[config.mk]
export PLATFORM = asap7
export DESIGN_NAME = ace_snoop_ctrl_flat
export DESIGN_NICKNAME = d
export VERILOG_FILES = /design/src/rtl/ace_snoop_ctrl_if.sv /design/src/rtl/ace_snoop_ctrl.sv /design/src/flat_wrapper.sv
export SDC_FILE = /design/constraint.sdc
export NUM_CORES = 1
export LEC_CHECK = 0
export BUFFER_PORTS_ARGS = -buffer_cell BUFx2_ASAP7_75t_R
export CORE_MARGIN = 1
export CORE_UTILIZATION = 40
export CORNER = BC
export DETAILED_ROUTE_END_ITERATION = 8
export HOLD_SLACK_MARGIN = 2.0
export PLACE_DENSITY = 0.66
export SETUP_SLACK_MARGIN = 40.0
export SLEW_MARGIN = 40
export SYNTH_ARGS = -nofsm -noshare
export SYNTH_HDL_FRONTEND = slang
export SYNTH_SLANG_ARGS = --single-unit
[constraint.sdc]
# times in ps, capacitances in fF
create_clock -name clk -period 160 [get_ports clk]
set_input_delay 48 -clock clk [delete_from_list [all_inputs] [get_ports clk]]
set_output_delay 48 -clock clk [all_outputs]
set_load 5 [all_outputs]
[src/rtl/ace_snoop_ctrl_if.sv]
// ---------------------------------------------------------------------------
// ace_snoop_ctrl_if
// Bundle of ACE snoop channel (AC/CR/CD), cache-array arbitration and
// datapath lookup signals around ace_snoop_ctrl.
//   slave  : the snoop controller side (ace_snoop_ctrl)
//   master : the environment side (interconnect, cache controller, datapath)
// Signals:
//   AC_VALID/AC_READY/ac_invalidate             snoop address channel
//   CR_VALID/CR_READY/cr_data_transfer/cr_pass_dirty  snoop response channel
//   CD_VALID/CD_READY/CD_LAST/cd_beat           snoop data channel
//   core_req/core_gnt/snoop_gnt                 tag/data array ownership
//   lookup_done/snoop_hit/snoop_dirty           datapath tag lookup result
//   invalidate_en                               invalidate snooped line
// ---------------------------------------------------------------------------
interface ace_snoop_ctrl_if #(
  parameter int CD_BEATS = 4,
  parameter int BEAT_W   = $clog2(CD_BEATS)
);
  logic              AC_VALID;
  logic              AC_READY;
  logic              ac_invalidate;
  logic              CR_VALID;
  logic              CR_READY;
  logic              cr_data_transfer;
  logic              cr_pass_dirty;
  logic              CD_VALID;
  logic              CD_READY;
  logic              CD_LAST;
  logic [BEAT_W-1:0] cd_beat;
  logic              core_req;
  logic              core_gnt;
  logic              snoop_gnt;
  logic              lookup_done;
  logic              snoop_hit;
  logic              snoop_dirty;
  logic              invalidate_en;

  modport slave (
    input  AC_VALID, ac_invalidate, CR_READY, CD_READY, core_req,
           lookup_done, snoop_hit, snoop_dirty,
    output AC_READY, CR_VALID, cr_data_transfer, cr_pass_dirty, CD_VALID,
           CD_LAST, cd_beat, core_gnt, snoop_gnt, invalidate_en
  );

  modport master (
    output AC_VALID, ac_invalidate, CR_READY, CD_READY, core_req,
           lookup_done, snoop_hit, snoop_dirty,
    input  AC_READY, CR_VALID, cr_data_transfer, cr_pass_dirty, CD_VALID,
           CD_LAST, cd_beat, core_gnt, snoop_gnt, invalidate_en
  );
endinterface

[src/rtl/ace_snoop_ctrl.sv]
// ---------------------------------------------------------------------------
// ace_snoop_ctrl
// Sequences one ACE snoop (AC -> tag lookup -> CR -> optional CD line) and
// arbitrates the shared cache tag/data arrays between the snoop path and the
// cache controller. Snoops normally win the arrays; after a snoop finishes
// while the core is waiting, the core gets the next turn (core_turn).
// Ports:
//   clk    system clock
//   rst_n  asynchronous active-low reset
//   bus    ace_snoop_ctrl_if.slave (AC/CR/CD channels, core_req/core_gnt,
//          snoop_gnt, lookup result, invalidate_en, cd_beat)
// ---------------------------------------------------------------------------
module ace_snoop_ctrl #(
  parameter int CD_BEATS = 4,
  parameter int BEAT_W   = $clog2(CD_BEATS)
) (
  input  logic               clk,
  input  logic               rst_n,
  ace_snoop_ctrl_if.slave    bus
);

  localparam logic [1:0] ST_IDLE   = 2'd0;
  localparam logic [1:0] ST_LOOKUP = 2'd1;
  localparam logic [1:0] ST_RESP   = 2'd2;
  localparam logic [1:0] ST_DATA   = 2'd3;

  localparam logic [BEAT_W-1:0] LAST_BEAT = BEAT_W'(CD_BEATS - 1);

  logic [1:0]        state_q, state_d;
  logic              core_gnt_q, core_gnt_d;
  logic              core_turn_q, core_turn_d;
  logic [BEAT_W-1:0] beat_q, beat_d;
  logic              inv_q, inv_d;
  logic              hit_q, hit_d;
  logic              dirty_q, dirty_d;
  logic              inv_pulse_q, inv_pulse_d;

  logic              in_idle;
  logic              ac_hs;
  logic              data_xfer;
  logic              last_beat;
  logic              snoop_done;

  assign in_idle   = (state_q == ST_IDLE);
  // Core owns the arrays, or it is the core's turn and it is asking: hold AC off.
  assign bus.AC_READY = in_idle && !core_gnt_q && !(core_turn_q && bus.core_req);
  assign ac_hs     = bus.AC_VALID && bus.AC_READY;
  assign data_xfer = hit_q && dirty_q;
  assign last_beat = (beat_q == LAST_BEAT);

  always_comb begin
    state_d     = state_q;
    beat_d      = beat_q;
    inv_d       = inv_q;
    hit_d       = hit_q;
    dirty_d     = dirty_q;
    inv_pulse_d = 1'b0;
    snoop_done  = 1'b0;

    case (state_q)
      ST_IDLE: begin
        if (ac_hs) begin
          inv_d   = bus.ac_invalidate;
          state_d = ST_LOOKUP;
        end
      end
      ST_LOOKUP: begin
        if (bus.lookup_done) begin
          hit_d       = bus.snoop_hit;
          dirty_d     = bus.snoop_dirty;
          // Registered so the pulse lands in the cycle after lookup_done.
          inv_pulse_d = inv_q && bus.snoop_hit;
          state_d     = ST_RESP;
        end
      end
      ST_RESP: begin
        if (bus.CR_READY) begin
          if (data_xfer) begin
            state_d = ST_DATA;
          end else begin
            state_d    = ST_IDLE;
            snoop_done = 1'b1;
          end
        end
      end
      ST_DATA: begin
        if (bus.CD_READY) begin
          if (last_beat) begin
            beat_d     = '0;
            state_d    = ST_IDLE;
            snoop_done = 1'b1;
          end else begin
            beat_d = beat_q + 1'b1;
          end
        end
      end
      default: state_d = ST_IDLE;
    endcase

    // Grant only from IDLE when no snoop is taken this cycle; once granted,
    // hold until the core drops its request.
    core_gnt_d = bus.core_req && (core_gnt_q || (in_idle && !ac_hs));

    core_turn_d = core_turn_q;
    if (core_gnt_d && !core_gnt_q) begin
      core_turn_d = 1'b0;
    end else if (snoop_done && bus.core_req) begin
      core_turn_d = 1'b1;
    end
  end

  always_ff @(posedge clk or negedge rst_n) begin
    if (!rst_n) begin
      state_q     <= ST_IDLE;
      core_gnt_q  <= 1'b0;
      core_turn_q <= 1'b0;
      beat_q      <= '0;
      inv_q       <= 1'b0;
      hit_q       <= 1'b0;
      dirty_q     <= 1'b0;
      inv_pulse_q <= 1'b0;
    end else begin
      state_q     <= state_d;
      core_gnt_q  <= core_gnt_d;
      core_turn_q <= core_turn_d;
      beat_q      <= beat_d;
      inv_q       <= inv_d;
      hit_q       <= hit_d;
      dirty_q     <= dirty_d;
      inv_pulse_q <= inv_pulse_d;
    end
  end

  assign bus.core_gnt         = core_gnt_q;
  assign bus.snoop_gnt        = !in_idle;
  assign bus.CR_VALID         = (state_q == ST_RESP);
  assign bus.cr_data_transfer = (state_q == ST_RESP) && data_xfer;
  assign bus.cr_pass_dirty    = (state_q == ST_RESP) && data_xfer;
  assign bus.CD_VALID         = (state_q == ST_DATA);
  assign bus.CD_LAST          = (state_q == ST_DATA) && last_beat;
  assign bus.cd_beat          = beat_q;
  assign bus.invalidate_en    = inv_pulse_q;

endmodule

[src/flat_wrapper.sv]
// flat-port wrapper written by rule: the top's interface ports become plain ports
module ace_snoop_ctrl_flat 
#(
  parameter int CD_BEATS = 4,
  parameter int BEAT_W   = $clog2(CD_BEATS)
)
  (clk, rst_n, bus_AC_VALID, bus_ac_invalidate, bus_CR_READY, bus_CD_READY, bus_core_req, bus_lookup_done, bus_snoop_hit, bus_snoop_dirty, bus_AC_READY, bus_CR_VALID, bus_cr_data_transfer, bus_cr_pass_dirty, bus_CD_VALID, bus_CD_LAST, bus_cd_beat, bus_core_gnt, bus_snoop_gnt, bus_invalidate_en);
  ace_snoop_ctrl_if #(.CD_BEATS(CD_BEATS), .BEAT_W(BEAT_W)) bus_i ();
  input  logic clk;
  input  logic rst_n;
  input wire logic [$bits(bus_i.AC_VALID)-1:0] bus_AC_VALID;
  input wire logic [$bits(bus_i.ac_invalidate)-1:0] bus_ac_invalidate;
  input wire logic [$bits(bus_i.CR_READY)-1:0] bus_CR_READY;
  input wire logic [$bits(bus_i.CD_READY)-1:0] bus_CD_READY;
  input wire logic [$bits(bus_i.core_req)-1:0] bus_core_req;
  input wire logic [$bits(bus_i.lookup_done)-1:0] bus_lookup_done;
  input wire logic [$bits(bus_i.snoop_hit)-1:0] bus_snoop_hit;
  input wire logic [$bits(bus_i.snoop_dirty)-1:0] bus_snoop_dirty;
  output wire logic [$bits(bus_i.AC_READY)-1:0] bus_AC_READY;
  output wire logic [$bits(bus_i.CR_VALID)-1:0] bus_CR_VALID;
  output wire logic [$bits(bus_i.cr_data_transfer)-1:0] bus_cr_data_transfer;
  output wire logic [$bits(bus_i.cr_pass_dirty)-1:0] bus_cr_pass_dirty;
  output wire logic [$bits(bus_i.CD_VALID)-1:0] bus_CD_VALID;
  output wire logic [$bits(bus_i.CD_LAST)-1:0] bus_CD_LAST;
  output wire logic [$bits(bus_i.cd_beat)-1:0] bus_cd_beat;
  output wire logic [$bits(bus_i.core_gnt)-1:0] bus_core_gnt;
  output wire logic [$bits(bus_i.snoop_gnt)-1:0] bus_snoop_gnt;
  output wire logic [$bits(bus_i.invalidate_en)-1:0] bus_invalidate_en;
  assign bus_i.AC_VALID = bus_AC_VALID;
  assign bus_i.ac_invalidate = bus_ac_invalidate;
  assign bus_i.CR_READY = bus_CR_READY;
  assign bus_i.CD_READY = bus_CD_READY;
  assign bus_i.core_req = bus_core_req;
  assign bus_i.lookup_done = bus_lookup_done;
  assign bus_i.snoop_hit = bus_snoop_hit;
  assign bus_i.snoop_dirty = bus_snoop_dirty;
  assign bus_AC_READY = bus_i.AC_READY;
  assign bus_CR_VALID = bus_i.CR_VALID;
  assign bus_cr_data_transfer = bus_i.cr_data_transfer;
  assign bus_cr_pass_dirty = bus_i.cr_pass_dirty;
  assign bus_CD_VALID = bus_i.CD_VALID;
  assign bus_CD_LAST = bus_i.CD_LAST;
  assign bus_cd_beat = bus_i.cd_beat;
  assign bus_core_gnt = bus_i.core_gnt;
  assign bus_snoop_gnt = bus_i.snoop_gnt;
  assign bus_invalidate_en = bus_i.invalidate_en;
  ace_snoop_ctrl #(.CD_BEATS(CD_BEATS), .BEAT_W(BEAT_W)) u_core (.clk(clk), .rst_n(rst_n), .bus(bus_i));
endmodule
# Word-level counts from Yosys, hierarchy flattened
# Cells that the tools add are included.
word_totals:
  register_bits: 10
  output_inout_bits: 11
op_classes:
  addsub: 1
  n_eq_ne: 9
  muxes: 17
  reduce_logical: 23
ops:
  columns: ["op", "n"]
  rows:
  - ["2-to-1 mux 2 bit", 7]
  - ["logical AND 1 bit", 12]
  - ["2-to-1 mux 1 bit", 8]
  - ["!= test 2 bit, second input constant", 4]
  - ["case mux 2 bit (4 select lines)", 1]
  - ["== test 2 bit, second input constant", 3]
  - ["AND reduction 2 bit", 3]
  - ["AND reduction 5 bit", 1]
  - ["logical NOT 1 bit", 4]
  - ["adder 2 x 1 -> 2 bit, second input constant", 1]
  - ["== test 2 x 1 -> 1 bit, second input constant", 1]
  - ["logical NOT 2 bit", 1]
  - ["!= test 2 x 1 -> 1 bit, second input constant", 1]
  - ["case mux 1 bit (2 select lines)", 1]
  - ["nonzero test 2 bit", 1]
  - ["logical OR 1 bit", 1]

# Depth between registers and ports, before layout
# Gate-level depths: netlist of the first run.
logic_depth:
  word_depth: 10
  ltp_mapped: 5
  depth_no_buf: 4

# Least setup slack after synthesis of the first run
# Ideal clock, no wire load.
synth_path:
  path_kind: "flip-flop to output port"
  from: "register u_core.state_q[0]"
  to: "output port bus_cr_pass_dirty"
  t_arrival_ps: 137.0
  slack_ps: -25.0
  stages_incl_launch_ff: 4
  path_buffers: 2
  cell_sequence: "DFFASRHQNx1 BUFx6f AND3x1 BUFx2"
synth_via:
  elab_chain_len: 2
synth_lines:
  columns: ["element", "line", "rtl"]
  rows:
  - ["from (decl)", "ace_snoop_ctrl.sv:29", "logic [1:0] state_q, state_d;"]
  - ["from (signal assigned)", "ace_snoop_ctrl.sv:123", "state_q <= state_d;"]
  - ["== test 2 bit", null, null]
  - ["logical AND 1 bit", null, null]
  - ["to (decl)", "flat_wrapper.sv:22", "output wire logic [$bits(bus_i.cr_pass_dirty)-1:0] bus_cr_pass_dirty;"]
# Every way passes these cells.

# Final worst setup path of the first run
layout_path:
  from: "register u_core.state_q[1]"
  to: "output port bus_CD_LAST"
layout_via:
  elab_chain_len: 2
layout_lines:
  columns: ["element", "line", "rtl"]
  rows:
  - ["== test 2 bit", "ace_snoop_ctrl.sv:140", "assign bus.CD_LAST = (state_q == ST_DATA) && last_beat;"]
  - ["logical AND 1 bit", "ace_snoop_ctrl.sv:140", null]
  - ["to (decl)", "flat_wrapper.sv:24", "output wire logic [$bits(bus_i.CD_LAST)-1:0] bus_CD_LAST;"]
# Every way passes these cells.

==> reports/results.ini, run 1 <==
[run_status]
status = finished, violations left
violations = setup timing

[yosys]
synthFlopType = DFFASRHQNx1
syn_inst = 64
synth-async-reset-ratio = 1.00
post_synth_instance_area_um2 = 8.73
syn_avg_cell_area_um2 = 0.136
ys_types = 25
synth-seq-cells = 10
synth.largest_area_cell = DFFASRHQNx1
ys_seq_area_frac = 0.434
synth_area_leaders = DFFASRHQNx1 (43%), AO21x1 (6.0%), OR4x1 (5.8%)
yosysTopAreaCellShare = 0.434
synth.most_common_cell = INVx1
synthTopCellsByCount = INVx1 (11), DFFASRHQNx1 (10), AO21x1 (6)
synth.yosys.warnings = 1

[clocking]
htreeDepth = 1
cts_sinks = 10
numCtsBuffers = 3
clkTransAtPathRegs_ps = 15
cts-root-buf = BUFx2
clockBufferDepth = 2
cts_tree = done
clkLatencyLatePin_ps = 29
hold_buffers = 0

[worst_setup_path]
critPathMaxFanout = 2
reg2reg_from = u_core.state_q[1]$_DFFE_PN0P_
crit_chain = BUFx3 > OR4x1 > INVx2 > BUFx6f
critical_path_class = register to output port
r2r_slack_ps = -24
cp.arrival_ps = 142
r2r_end = u_core.dirty_q$_DFFE_PN0P_
path_buf_inv = 3
worst_r2r_path_depth = 10
critPathTopFamily = flip-flops
slowest_stage = DFFASRHQNx1
startpoint_type = register
worst_path_largest_cell_delay_ps = 47
cp-end-kind = output port
critPathRequiredTime_ps = 112

[routing]
wl_m4_um = 23
dr.first_iter.drc_count = 6
postRouteAntennaNets = 0
wl_m3_um = 101
drc = 0
via_count = 795
routed_via_density = 5.23
post_drt_wl_per_cell_um = 1.35
dr.pass1.iters = 2
wl_m2_um = 65
wirelength_um = 205

[grt]
grt_start_max_net_pins = 11
grt_overflow = 0
grt_pass1_vias = 779
grt.total_usage = 0.0610
grt_pass1_wl_um = 331

[sta]
rsz0062_at_grt = true
clock_skew_ps = 1.40
slew_violations = 0
final_hold_viol_count = 0
post-route-period-util = 1.19
slew_headroom = 0.896
clock.fmax_mhz = 5270
setup_ws_ps = -29.8
setup_viol = 13
finalSetupTns_ps = -273
worst_pin_slew_ps = 33.4
min_period_ps = 190

[floorplanning]
rows = 17
fp.dieH_um = 6.67
die_w_um = 6.67
start_util = 0.410
dieArea_um2 = 44.5
core_um2 = 21.3
pin_count = 21

[power]
powerDensity_nw_per_um2 = 62200
ir_worst_vdd_uv = 17400
cellLeakagePower_uw = 0.00899
total_power_uw = 950

[placed_design]
portBuffers = 20
placed_cell_area_um2 = 12.1
dp_slack_ps = 0.972
finalWeightedCongestion = 0.499
hpwl_um = 144

[cells_and_area]
multiInputGateArea_um2 = 4.16
seqCellArea_um2 = 3.79
drive_gt1_frac = 0.568
fin_nets = 129
nFillCells = 108
fin_area_um2 = 15.3
diodes = 0
syn2layout_area_growth_pct = 75.0

[min_path]
min_path_type = input port to asynchronous set/reset pin

[run]
maxCapViolCount = 0

==> logic make-up after synthesis <==
group | count (synthesis) | share of synthesized area
AOI/OAI and AO/OA | 13 | 0.165
other | 1 | 0.00501
xor gates and xnor gates | 1 | 0.0184
and+or+nand+nor | 23 | 0.265
DFF | 10 | 0.434
buffers and inverters | 16 | 0.112
==> flip-flops by register name, summed over array words and instances (netlist names) <==
signal                    flops
u_core.bus.cd_beat            2
u_core.bus.core_gnt           1
u_core.bus.invalidate_en      1
u_core.core_turn_q            1
u_core.dirty_q                1
u_core.hit_q                  1
u_core.inv_q                  1
u_core.state_q                2
==> through the flow <==
step            util  hold slack [ps]  instances
2_1_floorplan      -             31.1         73
3_3_place_gp   0.569             44.6        132
3_5_place_dp   0.569             45.7        132
4_1_cts        0.683             17.1        146
5_1_grt        0.717             16.6        152
6_report       0.717             17.4        152
==> worst max-delay path by stage <==
stage / startpoint / to / slack, ps / cells after the start
after detailed placement: u_core.state_q[1]$_DFFE_PN0P_ / bus_cr_data_transfer / 1 / 4
after CTS: u_core.state_q[0]$_DFFE_PN0P_ / bus_CD_LAST / -29 / 4
after global routing: u_core.state_q[1]$_DFFE_PN0P_ / bus_CD_LAST / -34 / 4
after global placement: u_core.state_q[1]$_DFFE_PN0P_ / bus_cr_data_transfer / 1 / 4
final: u_core.state_q[1]$_DFFE_PN0P_ / bus_CD_LAST / -30 / 4
after floorplan: u_core.state_q[0]$_DFFE_PN0P_ / bus_CD_LAST / -7 / 3
==> metal layers <==
metal	GRT usage	share of wire	up-vias
M1	-	-	311
M2	0.112	0.32	414
M3	0.123	0.49	55
M4	0.0330	0.11	15
M5	0.0338	0.068	0
M6	0	0	0
M7	0	0	-
==> area by class of cell <==
class                   instances  area share
flip-flops and latches         10       0.248
clock buffers                   4      0.0258
tie cells                      10      0.0286
multi-input cells              37       0.272
inverters                      13      0.0468
well taps                      34      0.0649
repair buffers                 44       0.314
==> power breakdown <==
part           switching, µW  internal (µW)  total [µW]
Sequential              29.6            155         184
Clock                   33.1           53.0        86.1
Combinational            296            384         680
==> worst reg2reg max path, stage delays in order, from the launching register on <==
cell         delay (ps)
DFFASRHQNx1          47
BUFx6f               20
BUFx6f               14
BUFx6f               11
BUFx6f               11
BUFx6f               11
BUFx6f               11
NAND2x2               9
NOR2x2               14
NOR2x1                9
AO21x1               12
==> cells in the final DEF (no fill, tap or decap), drive strengths merged <==
cell,count
INV,13
AND5,1
AO22,1
BUF,48
AND2,2
OA31,1
AND3,4
NAND2,3
AND4,2
OA33,1
OA21,2
XNOR2,1
OR4,5
DFFASRHQN,10
AOI21,1
NOR2,6
TIEHI,10
AO21,7
==> what timing repair did <==
action | in CTS | in global routing
resized for setup | 41 | 4
endpoints found under the hold margin | 0 | 0
pin swaps | 10 | 6
setup buffers | 10 | 6
cloned | 0 | 0
endpoints found under the setup margin | 20 | 21
(Power assumes the default switching activity.)
==> inputs of run 2 (changes only) <==
CORE_UTILIZATION = 50   (was 40)
PLACE_DENSITY = 0.78   (was 0.66)
SETUP_SLACK_MARGIN = unset   (was 40.0)
==> run 2 against run 1 <==
  * Flip-flop and latch count did not move
  * The flow still finishes with violations (setup timing)
  * Sequential share of layout area is 3.5 points higher
  * First-iteration DRC count unchanged
  * Global-route usage increased by 0.23 points
  * Critical path type unchanged
  * Power decreased by 18%
  * Via count decreased by 5.5%
  * Largest power group unchanged
  * Clock power is 35% lower
  * Maximum frequency up 1.6%
==> reports/results.ini, run 2 (synthesized netlist as in run 1, its figures left out) <==
[power]
p_comb_frac = 0.694  ; -0.021
powerDensity_nw_per_um2 = 58300  ; -6.3%
cellLeakagePower_uw = 0.00729  ; -19%
internal_power_uw = 462  ; -22%
pwr-share-clk = 0.072  ; -0.019
ir_worst_vdd_uv = 13300  ; -24%
total_power_uw = 781  ; -18%
seqPwrFrac = 0.235  ; +0.041
net-switching-power_uw = 319  ; -11%
sw_frac_of_total = 0.409  ; +0.0318

[cells_and_area]
nFillCells = 77  ; -29%
fin_area_um2 = 13.4  ; -12%
fin_cells = 138  ; -9.2%
syn2layout_area_growth_pct = 53.4
diodes = 0  ; unchanged
fin_nets = 120  ; -7.0%
mostFrequentLayoutCells = BUFx2 (15), BUFx3 (15), DFFASRHQNx1 (10), TIEHIx1 (10)
drive_gt1_frac = 0.500  ; -0.0678

[worst_setup_path]
cp-end-kind = output port
critPathMaxFanout = 9  ; +7
startpoint_type = register
slowest_stage = DFFASRHQNx1
crit_chain = BUFx3 > AND2x4 > BUFx2
worst_path_largest_cell_delay_ps = 47  ; about the same
critical_path_class = register to output port
critPathRequiredTime_ps = 112  ; about the same
path_buf_inv = 2  ; -1
critPathTopFamily = flip-flops
cp.arrival_ps = 139  ; -3 ps

[grt]
use_m4 = 0.0316  ; -0.00143
grt_start_max_net_pins = 11  ; unchanged
m2_usage = 0.121  ; +0.00974
grt_busiest_layer = M3
use_m3 = 0.122  ; -0.000464
grt_pass1_wl_um = 289  ; -13%
grt_overflow = 0  ; unchanged
grt_pass1_vias = 736  ; -5.5%
grt.total_usage = 0.0633  ; +0.00228

[sta]
post-route-period-util = 1.17  ; -0.0190
clock_skew_ps = 1.57  ; +0.173 ps
setup_ws_ps = -26.8  ; +3.04 ps
slew_violations = 0  ; unchanged
final_hold_viol_count = 0  ; unchanged
clock.fmax_mhz = 5350  ; +1.6%
slew_headroom = 0.890  ; -0.00554
worst_pin_slew_ps = 35.2  ; +1.77 ps
min_period_ps = 187  ; -3.04 ps
setup_viol = 9  ; -4
rsz0062_at_grt = true

[placed_design]
placed_cell_area_um2 = 12.0  ; -1.2%
hpwl_um = 144  ; -0.35%
dp_slack_ps = -9.04  ; -10.0 ps
portBuffers = 20  ; unchanged
dpl.cell_count = 128  ; -3.0%
finalWeightedCongestion = 0.510  ; +2.1%

[floorplanning]
pin_count = 21  ; unchanged
dieArea_um2 = 38.2  ; -14%
core_um2 = 16.6  ; -22%
start_util = 0.525  ; +0.116
fp.dieH_um = 6.18  ; -7.4%
rows = 15  ; -2
die_w_um = 6.18  ; -7.4%

[routing]
dr.pass1.iters = 2  ; unchanged
drc = 0  ; unchanged
wirelength_um = 179  ; -13%
postRouteAntennaNets = 0  ; unchanged
post_drt_wl_per_cell_um = 1.30  ; -3.8%
via_count = 751  ; -5.5%
routed_via_density = 5.44  ; +4.0%
dr.first_iter.drc_count = 6  ; unchanged

[clocking]
htreeDepth = 1  ; unchanged
cts_sinks = 10  ; unchanged
clkTransAtPathRegs_ps = 14  ; about the same
hold_buffers = 0  ; unchanged
clkLatencyLatePin_ps = 29  ; about the same
cts_tree = done
clockBufferDepth = 2  ; unchanged
numCtsBuffers = 3  ; unchanged
cts-root-buf = BUFx2

[min_path]
min_path_type = input port to asynchronous set/reset pin

[run]
maxCapViolCount = 0  ; unchanged

[run_status]
status = finished, violations left
violations = setup timing

run 2: final timing paths:
check,to,start,cells after the start,slack [ps]
max,bus_CR_VALID,u_core.state_q[0]$_DFFE_PN0P_,3,-27
min,u_core.state_q[0]$_DFFE_PN0P_,rst_n,1,17
max reg2reg,u_core.core_turn_q$_DFFE_PN0P_,u_core.state_q[1]$_DFFE_PN0P_,5,6
min reg2reg,u_core.bus.invalidate_en$_DFF_PN0_,u_core.inv_q$_DFFE_PN0P_,2,45
max in group asynchronous,u_core.bus.core_gnt$_DFF_PN0_,rst_n,1,133
min in group clk,u_core.bus.invalidate_en$_DFF_PN0_,bus_snoop_hit,2,28
run 2: what timing repair did:
action,CTS,global route
setup endpoints to repair,10,9
pin swaps,3,0
endpoints found under the hold margin,0,0
setup buffers,5,2
gates resized for setup,26,0
run 2: through the flow:
step | TNS (ps) | utilization | hold WS [ps]
2_1_floorplan | -14.2 | - | 31.1
3_3_place_gp | -10.3 | 0.721 | 44.5
3_5_place_dp | -14.5 | 0.721 | 44.5
4_1_cts | -153 | 0.796 | 18.2
5_1_grt | -194 | 0.806 | 17.3
6_report | -162 | 0.806 | 17.2
run 2: cell type report:
cell class              count  area, µm²  share of cell area
multi-input cells          37       4.04               0.301
flip-flops and latches     10       3.79               0.283
repair buffers             35       3.35               0.250
well taps                  30      0.875              0.0653
inverters                  13      0.685              0.0511
tie cells                  10      0.437              0.0326
clock buffers               3      0.219              0.0163
run 2: power groups by stage:
stage | combinational, µW | sequential, µW | clock (µW)
after floorplan | 323 | 199 | 0
final | 542 | 183 | 56.0
after global routing | 561 | 185 | 58.8
after detailed placement | 431 | 193 | 0
after CTS | 528 | 183 | 55.7
after global placement | 429 | 193 | 0
run 2: per-layer routing:
| metal | wire length (µm) | part of all wire | vias up |
|---|---|---|---|
| M7 | 0 | 0 | - |
| M6 | 0 | 0 | 0 |
| M5 | 11 | 0.061 | 0 |
| M4 | 19 | 0.11 | 16 |
| M3 | 86 | 0.48 | 47 |
| M2 | 61 | 0.34 | 396 |
| M1 | - | - | 292 |
==> inputs of run 3 (changes only) <==
PLACE_DENSITY = 0.77   (was 0.78)
==> run 3 against run 2 <==
  * The run still ends with setup timing unresolved
  * Sequential power increased by 4%
  * Routed wire length grew 22%
  * Critical path depth increased by 1
  * Clock skew grew 0.12 ps
  * Final area rose by 8.2%
  * Worst hold slack got worse by 1.3 ps
  * Register-to-register slack worse by 9.6 ps
  * Global-route usage grew 0.78 points
  * Core utilization is 6.6 points higher
  * Largest cell class unchanged
  * Highest routed layer unchanged
==> reports/results.ini, run 3 (synthesized netlist as in run 1, its figures left out) <==
[sta]
worst_pin_slew_ps = 37.8  ; +2.60 ps
hold_ws_ps = 16.0  ; -1.27 ps
slew_violations = 0  ; unchanged
slew_headroom = 0.882  ; -0.00814
setup_ws_ps = -28.4  ; -1.59 ps
rsz0062_at_grt = true
final_hold_viol_count = 0  ; unchanged
clock_skew_ps = 1.69  ; +0.118 ps
min_period_ps = 188  ; +1.59 ps
post-route-period-util = 1.18  ; +0.00993
setup_viol = 10  ; +1
clock.fmax_mhz = 5310  ; -0.84%

[power]
sw_frac_of_total = 0.392  ; -0.0163
p_comb_frac = 0.688  ; -0.006
cellLeakagePower_uw = 0.00804  ; +10%
internal_power_uw = 537  ; +16%
pwr-share-clk = 0.097  ; +0.025
seqPwrFrac = 0.215  ; -0.020
powerDensity_nw_per_um2 = 61000  ; +4.6%
net-switching-power_uw = 347  ; +8.7%
ir_worst_vdd_uv = 13800  ; +3.8%

[cells_and_area]
nFillCells = 71  ; -7.8%
fin_area_um2 = 14.5  ; +8.2%
drive_gt1_frac = 0.543  ; +0.0431
mostFrequentLayoutCells = BUFx3 (20), BUFx2 (15), BUFx6f (10), DFFASRHQNx1 (10), TIEHIx1 (10)
final_common_cell = BUFx3
syn2layout_area_growth_pct = 66.0
fin_nets = 127  ; +5.8%
diodes = 0  ; unchanged

[floorplanning]
dieArea_um2 = 38.2  ; unchanged
core_um2 = 16.6  ; unchanged
start_util = 0.525  ; unchanged
fp.dieH_um = 6.18  ; unchanged
rows = 15  ; unchanged
pin_count = 21  ; unchanged
die_w_um = 6.18  ; unchanged

[routing]
via_count = 785  ; +4.5%
dr.pass1.iters = 2  ; unchanged
dr.first_iter.drc_count = 7  ; +1
post_drt_wl_per_cell_um = 1.49  ; +15%
wirelength_um = 218  ; +22%
postRouteAntennaNets = 0  ; unchanged
routed_via_density = 5.38  ; -1.2%
drc = 0  ; unchanged

[placed_design]
placed_cell_area_um2 = 12.0  ; +0.49%
hpwl_um = 148  ; +2.6%
portBuffers = 20  ; unchanged
dp_slack_ps = -2.43  ; +6.61 ps
finalWeightedCongestion = 0.522  ; +2.4%

[worst_setup_path]
startpoint_type = register
crit_end = bus_AC_READY
r2r_end = u_core.core_turn_q$_DFFE_PN0P_
cp.arrival_ps = 140  ; +2 ps
r2r_slack_ps = -3  ; -10 ps
cp_common_cell = BUFx3
cp-startpoint = u_core.state_q[0]$_DFFE_PN0P_
path_buf_inv = 2  ; unchanged
critical_path_class = register to output port
critPathRequiredTime_ps = 112  ; about the same
reg2reg_from = u_core.state_q[1]$_DFFE_PN0P_
worst_r2r_path_depth = 6  ; +1
crit_chain = BUFx3 > NAND2x2 > NOR2x1 > BUFx3
critPathMaxFanout = 4  ; -5
critPathTopFamily = flip-flops
cp-end-kind = output port
slowest_stage = DFFASRHQNx1
worst_path_largest_cell_delay_ps = 52  ; +5 ps
crit_cells = 4  ; +1

[grt]
grt_pass1_vias = 765  ; +3.9%
grt_pass1_wl_um = 311  ; +7.6%
grt_start_max_net_pins = 11  ; unchanged
grt_overflow = 0  ; unchanged
grt.total_usage = 0.0711  ; +0.00779

[clocking]
clkLatencyLatePin_ps = 30  ; about the same
numCtsBuffers = 3  ; unchanged
clkTransAtPathRegs_ps = 14  ; about the same
htreeDepth = 1  ; unchanged
cts_sinks = 10  ; unchanged
cts-root-buf = BUFx2
cts_tree = done
clockBufferDepth = 2  ; unchanged
hold_buffers = 0  ; unchanged

[run_status]
violations = setup timing
status = finished, violations left

[min_path]
min_path_type = input port to asynchronous set/reset pin

[run]
maxCapViolCount = 0  ; unchanged

run 3: worst reg2reg max path: stages (launching register included):
cell and delay (ps):
DFFASRHQNx1 49, BUFx3 23, BUFx6f 14, NOR2x2 9
BUFx3 15, AND5x2 22, OA33x2 18
run 3: area by class of cell:
cell class                      instances  area [µm²]  share of cell area
Clock buffer                            4       0.394              0.0272
Tie cell                               10       0.437              0.0302
Inverter                               13       0.700              0.0483
Tap cell                               30       0.875              0.0604
Sequential cell                        10        3.79               0.262
Timing Repair Buffer                   42        4.08               0.282
Multi-Input combinational cell         37        4.21               0.291
run 3: what timing repair did:
item / CTS / global route
pin swaps: 6 / 3
resized for setup: 27 / 1
setup endpoints to repair: 9 / 10
hold endpoints to repair: 0 / 0
setup buffers: 10 / 4
run 3: stage by stage:
stage,setup TNS (ps),power (µW),utilization,cells
after global routing,-216,908,0.872,146
after floorplan,-14.2,522,-,73
after CTS,-162,834,0.837,142
after detailed placement,-3.36,624,0.725,128
final,-178,884,0.872,146
after global placement,-1.78,620,0.725,128
run 3: how the worst min path moves through the flow:
stage,slack (ps),from,endpoint
2_1_floorplan,31,rst_n,u_core.bus.cd_beat[0]$_DFFE_PN0P_
3_3_place_gp,45,u_core.inv_q$_DFFE_PN0P_,u_core.bus.invalidate_en$_DFF_PN0_
3_5_place_dp,47,u_core.inv_q$_DFFE_PN0P_,u_core.bus.invalidate_en$_DFF_PN0_
4_1_cts,16,rst_n,u_core.hit_q$_DFFE_PN0P_
5_1_grt,16,rst_n,u_core.dirty_q$_DFFE_PN0P_
6_report,16,rst_n,u_core.dirty_q$_DFFE_PN0P_
run 3: power by group through the flow:
stage,sequential (µW),clock [µW],combinational [µW]
2_1_floorplan,199,0,323
3_3_place_gp,194,0,426
3_5_place_dp,195,0,429
4_1_cts,189,86.3,558
5_1_grt,193,90.2,625
6_report,190,86.1,608
run 3: layer usage:
metal  routed length, µm  up-vias  part of all wire  track usage
M7                     0        -                 0            0
M6                     0        0                 0            0
M5                    12        0             0.055       0.0360
M4                    23       16              0.11       0.0422
M3                   107       50              0.49        0.140
M2                    75      412              0.34        0.133
M1                     -      307                 -            -
